==> src/rtl/ising_job_sched.sv <==
// Job scheduler for a bank of Ising cores: a descriptor FIFO feeds idle cores
// round-robin, each core walks IDLE -> START -> RUN -> REPORT, and completions
// (done or timeout) are reported one at a time over a valid/ready channel.
module ising_job_sched #(
  parameter int NumCores     = 4,
  parameter int JobWidth     = 32,
  parameter int QueueDepth   = 4,
  parameter int TimeoutWidth = 16
) (
  input  logic                            clk_i,
  input  logic                            rst_ni,
  input  logic                            en_i,
  input  logic [TimeoutWidth-1:0]         timeout_i,
  input  logic                            job_valid_i,
  output logic                            job_ready_o,
  input  logic [JobWidth-1:0]             job_data_i,
  output logic [NumCores-1:0]             core_start_o,
  output logic [JobWidth-1:0]             core_job_o,
  output logic [NumCores-1:0]             core_abort_o,
  input  logic [NumCores-1:0]             core_done_i,
  output logic                            done_valid_o,
  input  logic                            done_ready_i,
  output logic [$clog2(NumCores)-1:0]     done_core_o,
  output logic                            done_timeout_o,
  output logic [$clog2(QueueDepth):0]     queue_cnt_o,
  output logic                            idle_o
);

  localparam int CoreW = $clog2(NumCores);
  localparam int PtrW  = $clog2(QueueDepth);
  localparam int CntW  = PtrW + 1;

  typedef enum logic [1:0] {IDLE, START, RUN, REPORT} core_state_t;

  // Job queue storage and bookkeeping
  logic [JobWidth-1:0] queue_mem [QueueDepth];
  logic [PtrW-1:0]     wr_ptr_reg, rd_ptr_reg;
  logic [CntW-1:0]     count_reg;
  logic [JobWidth-1:0] start_job_reg;
  logic                push;

  // Dispatch arbitration
  logic [CoreW-1:0]    rr_ptr_reg;
  logic [CoreW-1:0]    disp_idx, disp_cand;
  logic                disp_found, dispatch;

  // Report arbitration and the latched report
  logic [CoreW-1:0]    rep_ptr_reg;
  logic [CoreW-1:0]    rep_idx, rep_cand;
  logic                rep_found, release_rep;
  logic                done_valid_reg, done_tmo_reg;
  logic [CoreW-1:0]    done_core_reg;

  // Per-core status gathered from the core FSMs
  logic [NumCores-1:0] idle_vec, report_vec, tmo_vec;

  assign job_ready_o    = (count_reg < CntW'(QueueDepth));
  assign push           = job_valid_i && job_ready_o;
  assign queue_cnt_o    = count_reg;
  assign core_job_o     = start_job_reg;
  assign done_valid_o   = done_valid_reg;
  assign done_core_o    = done_core_reg;
  assign done_timeout_o = done_tmo_reg;
  assign idle_o         = (count_reg == '0) && (&idle_vec);
  assign release_rep    = done_valid_reg && done_ready_i;

  // Pick the first idle core at or after rr_ptr, wrapping around
  always_comb begin
    disp_found = 1'b0;
    disp_idx   = '0;
    disp_cand  = '0;
    for (int i = 0; i < NumCores; i++) begin
      disp_cand = CoreW'((int'(rr_ptr_reg) + i) % NumCores);
      if (!disp_found && idle_vec[disp_cand]) begin
        disp_found = 1'b1;
        disp_idx   = disp_cand;
      end
    end
    dispatch = en_i && (count_reg != '0) && disp_found;
  end

  // Pick the first reporting core at or after rep_ptr, wrapping around
  always_comb begin
    rep_found = 1'b0;
    rep_idx   = '0;
    rep_cand  = '0;
    for (int i = 0; i < NumCores; i++) begin
      rep_cand = CoreW'((int'(rep_ptr_reg) + i) % NumCores);
      if (!rep_found && report_vec[rep_cand]) begin
        rep_found = 1'b1;
        rep_idx   = rep_cand;
      end
    end
  end

  // Queue pointers, occupancy, dispatch pointer and the one-cycle start descriptor
  always_ff @(posedge clk_i or negedge rst_ni) begin
    if (!rst_ni) begin
      wr_ptr_reg    <= '0;
      rd_ptr_reg    <= '0;
      count_reg     <= '0;
      rr_ptr_reg    <= '0;
      start_job_reg <= '0;
    end else begin
      if (push) wr_ptr_reg <= wr_ptr_reg + 1'b1;
      if (dispatch) begin
        rd_ptr_reg <= rd_ptr_reg + 1'b1;
        rr_ptr_reg <= (disp_idx == CoreW'(NumCores - 1)) ? '0 : disp_idx + 1'b1;
      end
      case ({push, dispatch})
        2'b10:   count_reg <= count_reg + 1'b1;
        2'b01:   count_reg <= count_reg - 1'b1;
        default: count_reg <= count_reg;
      endcase
      start_job_reg <= dispatch ? queue_mem[rd_ptr_reg] : '0;
    end
  end

  // Queue storage write port; no reset so it maps onto RAM
  always_ff @(posedge clk_i) begin
    if (push) queue_mem[wr_ptr_reg] <= job_data_i;
  end

  // Report channel: latch a selection when idle, release it on handshake
  always_ff @(posedge clk_i or negedge rst_ni) begin
    if (!rst_ni) begin
      done_valid_reg <= 1'b0;
      done_core_reg  <= '0;
      done_tmo_reg   <= 1'b0;
      rep_ptr_reg    <= '0;
    end else if (release_rep) begin
      done_valid_reg <= 1'b0;
      rep_ptr_reg    <= (done_core_reg == CoreW'(NumCores - 1)) ? '0 : done_core_reg + 1'b1;
    end else if (!done_valid_reg && rep_found) begin
      done_valid_reg <= 1'b1;
      done_core_reg  <= rep_idx;
      done_tmo_reg   <= tmo_vec[rep_idx];
    end
  end

  for (genvar gi = 0; gi < NumCores; gi++) begin : g_core
    core_state_t             state_reg, state_next;
    logic [TimeoutWidth-1:0] run_cnt_reg, run_cnt_next;
    logic                    tmo_flag_reg, tmo_flag_next;
    logic                    tmo_hit, abort_pulse;

    // The counter holds the number of RUN cycles already completed
    assign tmo_hit = (timeout_i != '0) && (run_cnt_reg == timeout_i - 1'b1);

    assign core_start_o[gi] = (state_reg == START);
    assign core_abort_o[gi] = abort_pulse;
    assign idle_vec[gi]     = (state_reg == IDLE);
    assign report_vec[gi]   = (state_reg == REPORT);
    assign tmo_vec[gi]      = tmo_flag_reg;

    // Core state, run counter and timeout flag registers
    always_ff @(posedge clk_i or negedge rst_ni) begin
      if (!rst_ni) begin
        state_reg    <= IDLE;
        run_cnt_reg  <= '0;
        tmo_flag_reg <= 1'b0;
      end else begin
        state_reg    <= state_next;
        run_cnt_reg  <= run_cnt_next;
        tmo_flag_reg <= tmo_flag_next;
      end
    end

    // Core lifecycle; a done in the timeout cycle takes priority over the abort
    always_comb begin
      state_next    = state_reg;
      run_cnt_next  = run_cnt_reg;
      tmo_flag_next = tmo_flag_reg;
      abort_pulse   = 1'b0;
      case (state_reg)
        IDLE: begin
          if (dispatch && (disp_idx == CoreW'(gi))) state_next = START;
        end
        START: begin
          state_next   = RUN;
          run_cnt_next = '0;
        end
        RUN: begin
          if (core_done_i[gi]) begin
            state_next    = REPORT;
            tmo_flag_next = 1'b0;
          end else if (tmo_hit) begin
            state_next    = REPORT;
            tmo_flag_next = 1'b1;
            abort_pulse   = 1'b1;
          end else if (run_cnt_reg != '1) begin
            run_cnt_next = run_cnt_reg + 1'b1;
          end
        end
        REPORT: begin
          if (release_rep && (done_core_reg == CoreW'(gi))) state_next = IDLE;
        end
        default: state_next = IDLE;
      endcase
    end
  end

endmodule

==> config.mk <==
export PLATFORM = ihp-sg13g2
export DESIGN_NAME = ising_job_sched
export DESIGN_NICKNAME = d
export VERILOG_FILES = /design/src/rtl/ising_job_sched.sv
export SDC_FILE = /design/constraint.sdc
export NUM_CORES = 1
export LEC_CHECK = 0
export BUFFER_PORTS_ARGS = -buffer_cell sg13g2_buf_2
export CORE_UTILIZATION = 50
export DETAILED_ROUTE_END_ITERATION = 16
export PLACE_DENSITY = 0.75
export SYNTH_ARGS = -nofsm -noshare
export SYNTH_HDL_FRONTEND = slang
export SYNTH_SLANG_ARGS = --single-unit
==> constraint.sdc <==
create_clock -name clk_i -period 1.8 [get_ports clk_i]
set_input_delay 0.18 -clock clk_i [delete_from_list [all_inputs] [get_ports clk_i]]
set_output_delay 0.18 -clock clk_i [all_outputs]
set_load 0.05 [all_outputs]
==> impl_metrics.json, run 1 <==
{
  "clock_latency_ns": 0.29,
  "critical_path_arrival_ns": 1.77,
  "diodes": 0,
  "synthSimpleGateAreaFrac": 0.1768,
  "cts-root-buf": "buf_8",
  "wl_metal4_mm": 1.729,
  "finalWorstSetupSlack_ns": -0.1472,
  "metal2_length_mm": 25.77,
  "violations": "setup timing",
  "synth_common_cells": "dfrbpq_1, mux2_1, nor2_1",
  "slew_headroom": 0.8086,
  "start_util": 0.5089,
  "via_per_inst": 6.129,
  "clk_pin_slew_ns": 0.03,
  "synth_area_leaders": "dfrbpq_1, mux2_1, mux4_1",
  "grt_pass1_wl_mm": 75.54,
  "die_area_um2": 66410,
  "hold_viol_final": 0,
  "synthMuxAreaShare": 0.1853,
  "start_kind": "input port",
  "post-route-period-util": 1.082,
  "overflow": 0,
  "largest_reg_flops": 128,
  "antenna_found_initial": 0,
  "track_usage": 0.09587,
  "synth_ff_type": "dfrbpq_1",
  "setup_viol": 20,
  "ios": 106,
  "grt_start_max_net_pins": 9,
  "critPathCaptureType": "output pin",
  "fmax_mhz": 513.6,
  "ys_seq_area_frac": 0.4959,
  "cts_tree": "done",
  "leakage_nw": 1358,
  "antenna_left": 0,
  "path_class": "input port to output pin",
  "cp_cell_sequence": "buf_8 > or4_1 > buf_1 > o21ai_1 > and2_2 > xnor2_1 > or4_1 > nor4_2 > buf_2 > and3_1 > buf_8",
  "slowest_delay_ns": 0.30,
  "htree_levels": 3,
  "area_growth_pct": 22.84,
  "ctsHoldBuffers": 0,
  "drv_fanout": 0,
  "outcome": "finished, violations left",
  "vdd_drop_max_mv": 8.740,
  "synth_comb_area_leader": "multiplexers",
  "yosysMostFrequentCell": "dfrbpq_1",
  "slew_violations": 0,
  "synth_seq_cells": 251,
  "num-fill-cells": 2356,
  "synth_top_area_share": 0.4959,
  "core_area_um2": 48720,
  "wl_metal3_mm": 21.57,
  "ys_types": 37,
  "critPathSlowestCell": "or4_1",
  "critical_path_required_ns": 1.62,
  "synthCells": 1310,
  "yosysWarnings": 1,
  "cts-buffers-inserted": 41,
  "finalNetCount": 1820,
  "fin_crit_ns": 1.947,
  "die_height_um": 257.7,
  "p_total_w": 0.01989,
  "rsz0062_at_grt": "true",
  "num_rows": 58,
  "skew_ns": 0.008737,
  "wl_per_cell_um": 27.85,
  "dpl.hpwl_mm": 37.11,
  "cts_buffer_depth": 3,
  "taps": 0,
  "cts_sinks": 251,
  "wl_mm": 49.07,
  "highest_layer": "Metal4",
  "gp_congestion": 0.5346,
  "synth_compound_area_frac": 0.05566,
  "syn_avg_cell_area_um2": 18.93,
  "drtIter0Drc": 681,
  "grt_pass1_vias": 11080,
  "path_max_fanout": 5,
  "vias": 10800,
  "drt_pass1_iterations": 4,
  "worstMarginPinSlew_ns": 0.4800,
  "drive_above_1_share": 0.1640,
  "final.setup.tns_ns": -0.7486,
  "holdCritPathClass": "input port to register",
  "cap_violations": 0,
  "synth_area_um2": 24800,
  "drc": 0,
  "whs_ns": 0.04559,
  "die_x_um": 257.7,
  "synth_xor_xnor_area_share": 0.03161,
  "io_buffers": 105,
  "synth_largest_area_cell": "dfrbpq_1",
  "power_density_nw_per_um2": 653.0
}
cell type report:
class	instances	area, um^2	area share
inverters	72	393.7	0.01293
repair buffers	395	3730	0.1225
multi-input cells	874	11390	0.3740
tie cells	128	929.0	0.03050
clock buffers	42	1709	0.05611
flip-flops and latches	251	12310	0.4040
critical path, delay by kind of cell:
| family | cells | cell delay, ns |
|---|---|---|
| and+or+nand+nor | 5 | 1.01 |
| xor gates and xnor gates | 1 | 0.07 |
| AOI/OAI and AO/OA | 1 | 0.11 |
| buffers and inverters | 4 | 0.40 |
repair_timing:
item                                    CTS  global route
setup buffers                            27            33
resized for setup                        48            61
endpoints found under the setup margin    6            66
endpoints found under the hold margin     0             0
pin swaps                                33            49
path summary, 6_finish.rpt:
check,startpoint,endpoint,slack [ns],cells past startpoint
max,timeout_i[6],core_abort_o[0],-0.15,11
max in group asynchronous,rst_ni,core_job_o[29],1.10,3
min,core_done_i[0],g_core[0].tmo_flag_reg,0.05,2
min in group asynchronous,rst_ni,g_core[1].run_cnt_reg[6],0.20,1
min reg2reg,g_core[0].tmo_flag_reg,g_core[0].tmo_flag_reg,0.30,2
max reg2reg,g_core[0].run_cnt_reg[11],g_core[0].run_cnt_reg[10],0.04,12
per-layer routing:
metal / vias to the layer above / GRT usage
Metal3: 298 / 0.1532
Metal4: 0 / 0.001369
Metal2: 4925 / 0.2368
Metal1: 5576 / -
Metal5: - / 0
where the power goes:
| group | internal (W) | total, W | switching, W |
|---|---|---|---|
| Combinational | 0.00247 | 0.00447 | 0.00200 |
| Sequential | 0.0100 | 0.0108 | 0.000785 |
| Clock | 0.00303 | 0.00462 | 0.00159 |
placed cells by master (no fill, tap or decap), types with 8 or more instances in the layout:
cell type,n
a21o_1,9
and4_1,13
or3_1,9
nand4_1,29
xnor2_1,46
xor2_1,8
nor4_2,10
nor3_1,17
buf_2,134
nor3_2,13
or4_1,13
nand2_2,13
buf_8,35
a21oi_2,10
nand3b_1,8
o21ai_1,57
a21oi_1,42
or2_1,11
a22oi_1,17
nor4_1,8
dfrbpq_1,245
and3_1,15
buf_16,37
tiehi,128
mux2_1,184
nand3_1,41
nand2b_1,21
mux4_1,33
buf_1,225
and2_1,60
nor2_1,100
nor2b_1,21
inv_1,71
nor2_2,10
nand2_1,36
stage by stage:
stage,setup slack [ns],instance area (um^2),instances,util
after floorplan,-0.07234,25900,1437,-
after global routing,-0.2731,30460,1762,0.6252
after global placement,-0.3402,27730,1676,0.5692
final,-0.1472,30460,1762,0.6252
after CTS,-0.1538,29990,1745,0.6154
after detailed placement,-0.3311,27730,1676,0.5692
cell families (layout without fill, tap and decap cells):
kind of cell	Yosys count	after routing
buffers and inverters	184	509
DFF	251	251
muxes	217	217
xor gates and xnor gates	54	54
AOI/OAI and AO/OA	141	141
other	1	128
and+or+nand+nor	462	462
(Power assumes the default switching activity.)
==> run 2: changes to the inputs <==
--- a/config.mk
+++ b/config.mk
@@ -6,7 +6,9 @@
 export NUM_CORES = 1
 export LEC_CHECK = 0
 export BUFFER_PORTS_ARGS = -buffer_cell sg13g2_buf_2
+export CORE_ASPECT_RATIO = 2
 export CORE_UTILIZATION = 50
+export CTS_CLUSTER_DIAMETER = 150
 export DETAILED_ROUTE_END_ITERATION = 16
 export PLACE_DENSITY = 0.75
 export SYNTH_ARGS = -nofsm -noshare
==> impl_metrics.json, run 2 (synthesis gave the netlist of run 1 again) <==
{
  "num-fill-cells": 2306,
  "diodes": 0,
  "drc": 0,
  "ff2ff_path_depth": 13,
  "setup_viol": 59,
  "path_class": "input port to register",
  "holdCritPathClass": "input port to register",
  "cp_cell_sequence": "buf_4 > nor3_2 > nand4_1 > buf_4 > or3_2 > buf_2 > buf_8 > a21o_1 > a22oi_1 > nor4_2 > buf_2 > nor3_2 > buf_8 > buf_2 > buf_8 > nand2_2 > mux2_1",
  "cts_sinks": 251,
  "final_common_cell": "dfrbpq_1",
  "ios": 106,
  "hold_path_depth": 2,
  "whs_ns": 0.09464,
  "via_per_inst": 6.346,
  "taps": 0,
  "leakage_nw": 1342,
  "critical_path_required_ns": 1.94,
  "area_growth_pct": 24.62,
  "clock_latency_ns": 0.26,
  "vias": 11280,
  "critPathCaptureType": "register",
  "p_total_w": 0.02046,
  "die_height_um": 349.9,
  "cts-root-buf": "buf_16",
  "wl_metal4_mm": 5.143,
  "slew_violations": 0,
  "critPathSlowestCell": "or3_2",
  "regArea_um2": 12310,
  "num_rows": 82,
  "largest_reg_flops": 128,
  "finalWorstSetupSlack_ns": -0.2163,
  "min_to": "g_core[2].tmo_flag_reg",
  "r2r_end": "g_core[3].run_cnt_reg[6]",
  "die_area_um2": 67350,
  "path_max_fanout": 6,
  "pre_cts_ws_ns": -0.3815,
  "fmax_mhz": 496.0,
  "fin_crit_ns": 2.016,
  "gp_congestion": 0.5625,
  "cts_buffer_depth": 3,
  "post-route-period-util": 1.120,
  "placed_area_um2": 28020,
  "grt_pass1_vias": 11170,
  "finalNetCount": 1835,
  "grt_pass1_wl_mm": 79.70,
  "skew_ns": 0.006309,
  "rsz0062_at_grt": "true",
  "reg2reg_slack_ns": -0.11,
  "cp_num_buf_inv": 8,
  "drt_pass1_iterations": 5,
  "start_kind": "input port",
  "start_util": 0.5097,
  "clk_pin_slew_ns": 0.02,
  "cts_tree": "done",
  "slowest_delay_ns": 0.22,
  "antenna_found_initial": 0,
  "drtIter0Drc": 833,
  "wl_per_cell_um": 29.91,
  "slew_headroom": 0.8367,
  "grt_start_max_net_pins": 9,
  "hold_viol_final": 0,
  "critical_path_arrival_ns": 2.16,
  "final.setup.tns_ns": -6.379,
  "vdd_drop_max_mv": 12.96,
  "metal2_length_mm": 29.92,
  "drv_fanout": 0,
  "core_area_um2": 48650,
  "drive_above_1_share": 0.1694,
  "cap_violations": 0,
  "dpl.hpwl_mm": 40.98,
  "power_density_nw_per_um2": 661.9,
  "track_usage": 0.1037,
  "wl_metal3_mm": 18.07,
  "violations": "setup timing",
  "cp_top_family": "simple AND/OR/NAND/NOR gates",
  "cts-buffers-inserted": 41,
  "die_x_um": 192.5,
  "htree_levels": 3,
  "worstMarginPinSlew_ns": 0.4096,
  "wl_mm": 53.14,
  "io_buffers": 105,
  "outcome": "finished, violations left",
  "worstHoldStart": "core_done_i[2]",
  "multiInputGateArea_um2": 11300,
  "worstReg2RegStart": "g_core[3].run_cnt_reg[9]",
  "antenna_left": 0,
  "final_area_um2": 30900,
  "final_cell_mix": "dfrbpq_1, buf_1, mux2_1",
  "overflow": 0
}
[run 2: what timing repair did]
item / 4_1_cts / 5_1_grt
setup buffers: 30 / 24
cloned: 0 / 0
setup endpoints to repair: 26 / 73
gates resized for setup: 55 / 50
hold buffers: 0 / 0
hold endpoints to repair: 0 / 0
pin swaps: 41 / 43
[run 2: area by class of cell]
type                       count  area share
tie                          128     0.03006
sequential                   251      0.3983
inverter                      72     0.01268
clock buffer                  42     0.06165
multi-input combinational    874      0.3655
timing repair buffer         410      0.1318
[run 2: per-layer routing]
metal,GRT usage,vias to the layer above,part of all wire
Metal1,-,5618,-
Metal2,0.2855,5157,0.56
Metal3,0.1241,497,0.34
Metal4,0.02317,4,0.097
Metal5,0,-,0.00026
[run 2: report_power, final]
part | switching, W | internal [W]
sequential | 0.000797 | 0.0100
clock | 0.00164 | 0.00339
combinational | 0.00205 | 0.00256
[run 2: worst max-delay path by stage]
stage                 startpoint                         to  cells after the start
finish              timeout_i[7]  g_core[0].run_cnt_reg[10]                     17
global route        timeout_i[7]            core_abort_o[0]                     13
CTS                 timeout_i[1]            core_abort_o[3]                     13
detailed placement  timeout_i[2]            core_abort_o[1]                     12
global placement    timeout_i[2]            core_abort_o[1]                     12
floorplan           timeout_i[3]  g_core[2].run_cnt_reg[13]                     14
[run 2: through the flow]
stage | instances | utilization
2_1_floorplan | 1437 | -
3_3_place_gp | 1689 | 0.5759
3_5_place_dp | 1690 | 0.5760
4_1_cts | 1761 | 0.6267
5_1_grt | 1777 | 0.6352
6_report | 1777 | 0.6352
==> run 3: changes to the inputs <==
--- a/config.mk
+++ b/config.mk
@@ -11,6 +11,7 @@
 export CTS_CLUSTER_DIAMETER = 150
 export DETAILED_ROUTE_END_ITERATION = 16
 export PLACE_DENSITY = 0.75
+export SETUP_SLACK_MARGIN = 0.5
 export SYNTH_ARGS = -nofsm -noshare
 export SYNTH_HDL_FRONTEND = slang
 export SYNTH_SLANG_ARGS = --single-unit
==> impl_metrics.json, run 3 (synthesis gave the netlist of run 1 again) <==
{
  "outcome": "finished, violations left",
  "violations": "setup timing",
  "final.setup.tns_ns": -7.447,
  "ctsHoldBuffers": 0,
  "path_max_fanout": 7,
  "drt_pass1_iterations": 5,
  "antenna_found_initial": 0,
  "grt_pass1_wl_mm": 82.87,
  "hold_viol_final": 0,
  "cts_buffer_depth": 3,
  "grt_start_max_net_pins": 9,
  "cts-root-buf": "buf_16",
  "worstMarginPinSlew_ns": 0.3739,
  "dpl.hpwl_mm": 42.55,
  "p_int_w": 0.01605,
  "placed_area_um2": 27930,
  "slew_headroom": 0.8509,
  "slowest_delay_ns": 0.23,
  "power_switching_share": 0.2234,
  "p_total_w": 0.02067,
  "ios": 106,
  "wl_per_cell_um": 30.59,
  "antenna_left": 0,
  "power_density_nw_per_um2": 657.8,
  "gp_congestion": 0.5745,
  "post-route-period-util": 1.156,
  "clk_pin_slew_ns": 0.02,
  "finalNetCount": 1865,
  "drc": 0,
  "final_cell_mix": "dfrbpq_1, buf_1, mux2_1",
  "wl_metal3_mm": 18.31,
  "die_area_um2": 67350,
  "vdd_drop_max_mv": 7.906,
  "pwr-share-seq": 0.526,
  "io_buffers": 105,
  "die_height_um": 349.9,
  "cts-buffers-inserted": 41,
  "drive_above_1_share": 0.1992,
  "holdCritPathClass": "input port to register",
  "die_x_um": 192.5,
  "drv_fanout": 0,
  "num_rows": 82,
  "largest_reg_flops": 128,
  "metal2_length_mm": 31.08,
  "wl_mm": 55.27,
  "setup_viol": 53,
  "path_class": "input port to register",
  "grt_pass1_vias": 11240,
  "slew_violations": 0,
  "critPathCaptureType": "register",
  "p_comb_frac": 0.229,
  "taps": 0,
  "critical_path_arrival_ns": 2.22,
  "start_kind": "input port",
  "cts_tree": "done",
  "cap_violations": 0,
  "cp_cell_sequence": "buf_16 > buf_1 > or4_1 > or3_1 > xnor2_1 > a22oi_1 > buf_1 > buf_1 > buf_1 > buf_1 > buf_1 > buf_1 > buf_1 > nand2_1 > or4_1 > and2_2 > nand3_1 > mux2_1",
  "clkPwrFrac": 0.245,
  "area_growth_pct": 26.70,
  "fin_crit_ns": 2.081,
  "diodes": 0,
  "critical_path_required_ns": 1.94,
  "wl_metal4_mm": 5.867,
  "track_usage": 0.1084,
  "drtIter0Drc": 962,
  "switchingPower_w": 0.004618,
  "htree_levels": 3,
  "overflow": 0,
  "start_util": 0.5097,
  "critPathSlowestCell": "or4_1",
  "via_per_inst": 6.373,
  "cp_common_cell": "buf_1",
  "vias": 11520,
  "leakage_nw": 1318,
  "final_common_cell": "dfrbpq_1",
  "fmax_mhz": 480.5,
  "core_area_um2": 48650,
  "rsz0062_at_grt": "true",
  "clock_latency_ns": 0.26,
  "finalWorstSetupSlack_ns": -0.2811,
  "cts_sinks": 251,
  "final_area_um2": 31420,
  "skew_ns": 0.007012
}
-- run 3: changes by cell type in the layout (fill, tap and decap cells not counted), moves of 6 or more --
cell,delta
nor3_1,-7
nor2_2,+14
buf_1,+25
nor2_1,-14
and2_1,-6
and2_2,+6
a21oi_1,-7
a21oi_2,+7
nor3_2,+7
-- run 3: worst max-delay path, delay by kind of cell --
kind | cells | cell delay, ns
xor+xnor | 1 | 0.14
mux | 1 | 0.17
buf+inv | 9 | 0.61
simple gates | 6 | 0.90
compound gates | 1 | 0.21
-- run 3: area by class of cell --
| type | count | area [um^2] |
|---|---|---|
| flip-flops and latches | 251 | 12320 |
| inverters | 72 | 393.7 |
| multi-input cells | 874 | 11520 |
| repair buffers | 440 | 4356 |
| tie cells | 128 | 929.0 |
| fillers | 2266 | 17230 |
| clock buffers | 42 | 1905 |
-- run 3: metrics by stage --
stage | util | cells | worst slack, ns | hold WS [ns]
after floorplan | - | 1437 | -0.07229 | 0.2515
after global placement | 0.5741 | 1687 | -0.3005 | 0.2856
after detailed placement | 0.5741 | 1687 | -0.3049 | 0.2898
after CTS | 0.6331 | 1772 | -0.1893 | 0.03184
after global routing | 0.6458 | 1807 | -0.3019 | 0.03290
final | 0.6458 | 1807 | -0.2811 | 0.06748
-- run 3: what timing repair did --
item	4_1_cts	5_1_grt
setup buffers	43	35
gates resized for setup	101	72
endpoints found under the setup margin	201	164
pin swaps	51	50
-- run 3: worst paths after layout --
| path | end | startpoint | cells after the start | slack (ns) |
|---|---|---|---|---|
| hold reg to reg | g_core[2].tmo_flag_reg | g_core[2].tmo_flag_reg | 2 | 0.29 |
| setup / recovery | g_core[3].run_cnt_reg[7] | timeout_i[5] | 18 | -0.28 |
| max in group asynchronous | g_core[3].run_cnt_reg[10] | rst_ni | 3 | 1.09 |
| min in group asynchronous | core_job_o[12] | rst_ni | 1 | 0.20 |
| hold / removal | g_core[2].tmo_flag_reg | core_done_i[2] | 2 | 0.07 |
| setup reg to reg | g_core[3].run_cnt_reg[7] | g_core[3].run_cnt_reg[9] | 16 | -0.17 |
-- run 3: routing by layer --
metal	vias to the layer above	GRT usage	share of wire
Metal2	5254	0.3058	0.56
Metal5	-	0	0.00038
Metal4	8	0.02194	0.11
Metal1	5668	-	-
Metal3	586	0.1257	0.33
-- run 3: power groups by stage --
stage          registers (W)  logic [W]  clock network, W
6_report              0.0109    0.00473           0.00506
5_1_grt               0.0110    0.00508           0.00530
4_1_cts               0.0109    0.00455           0.00511
3_5_place_dp          0.0109    0.00433                 0
3_3_place_gp          0.0108    0.00423                 0
2_1_floorplan         0.0107    0.00329                 0
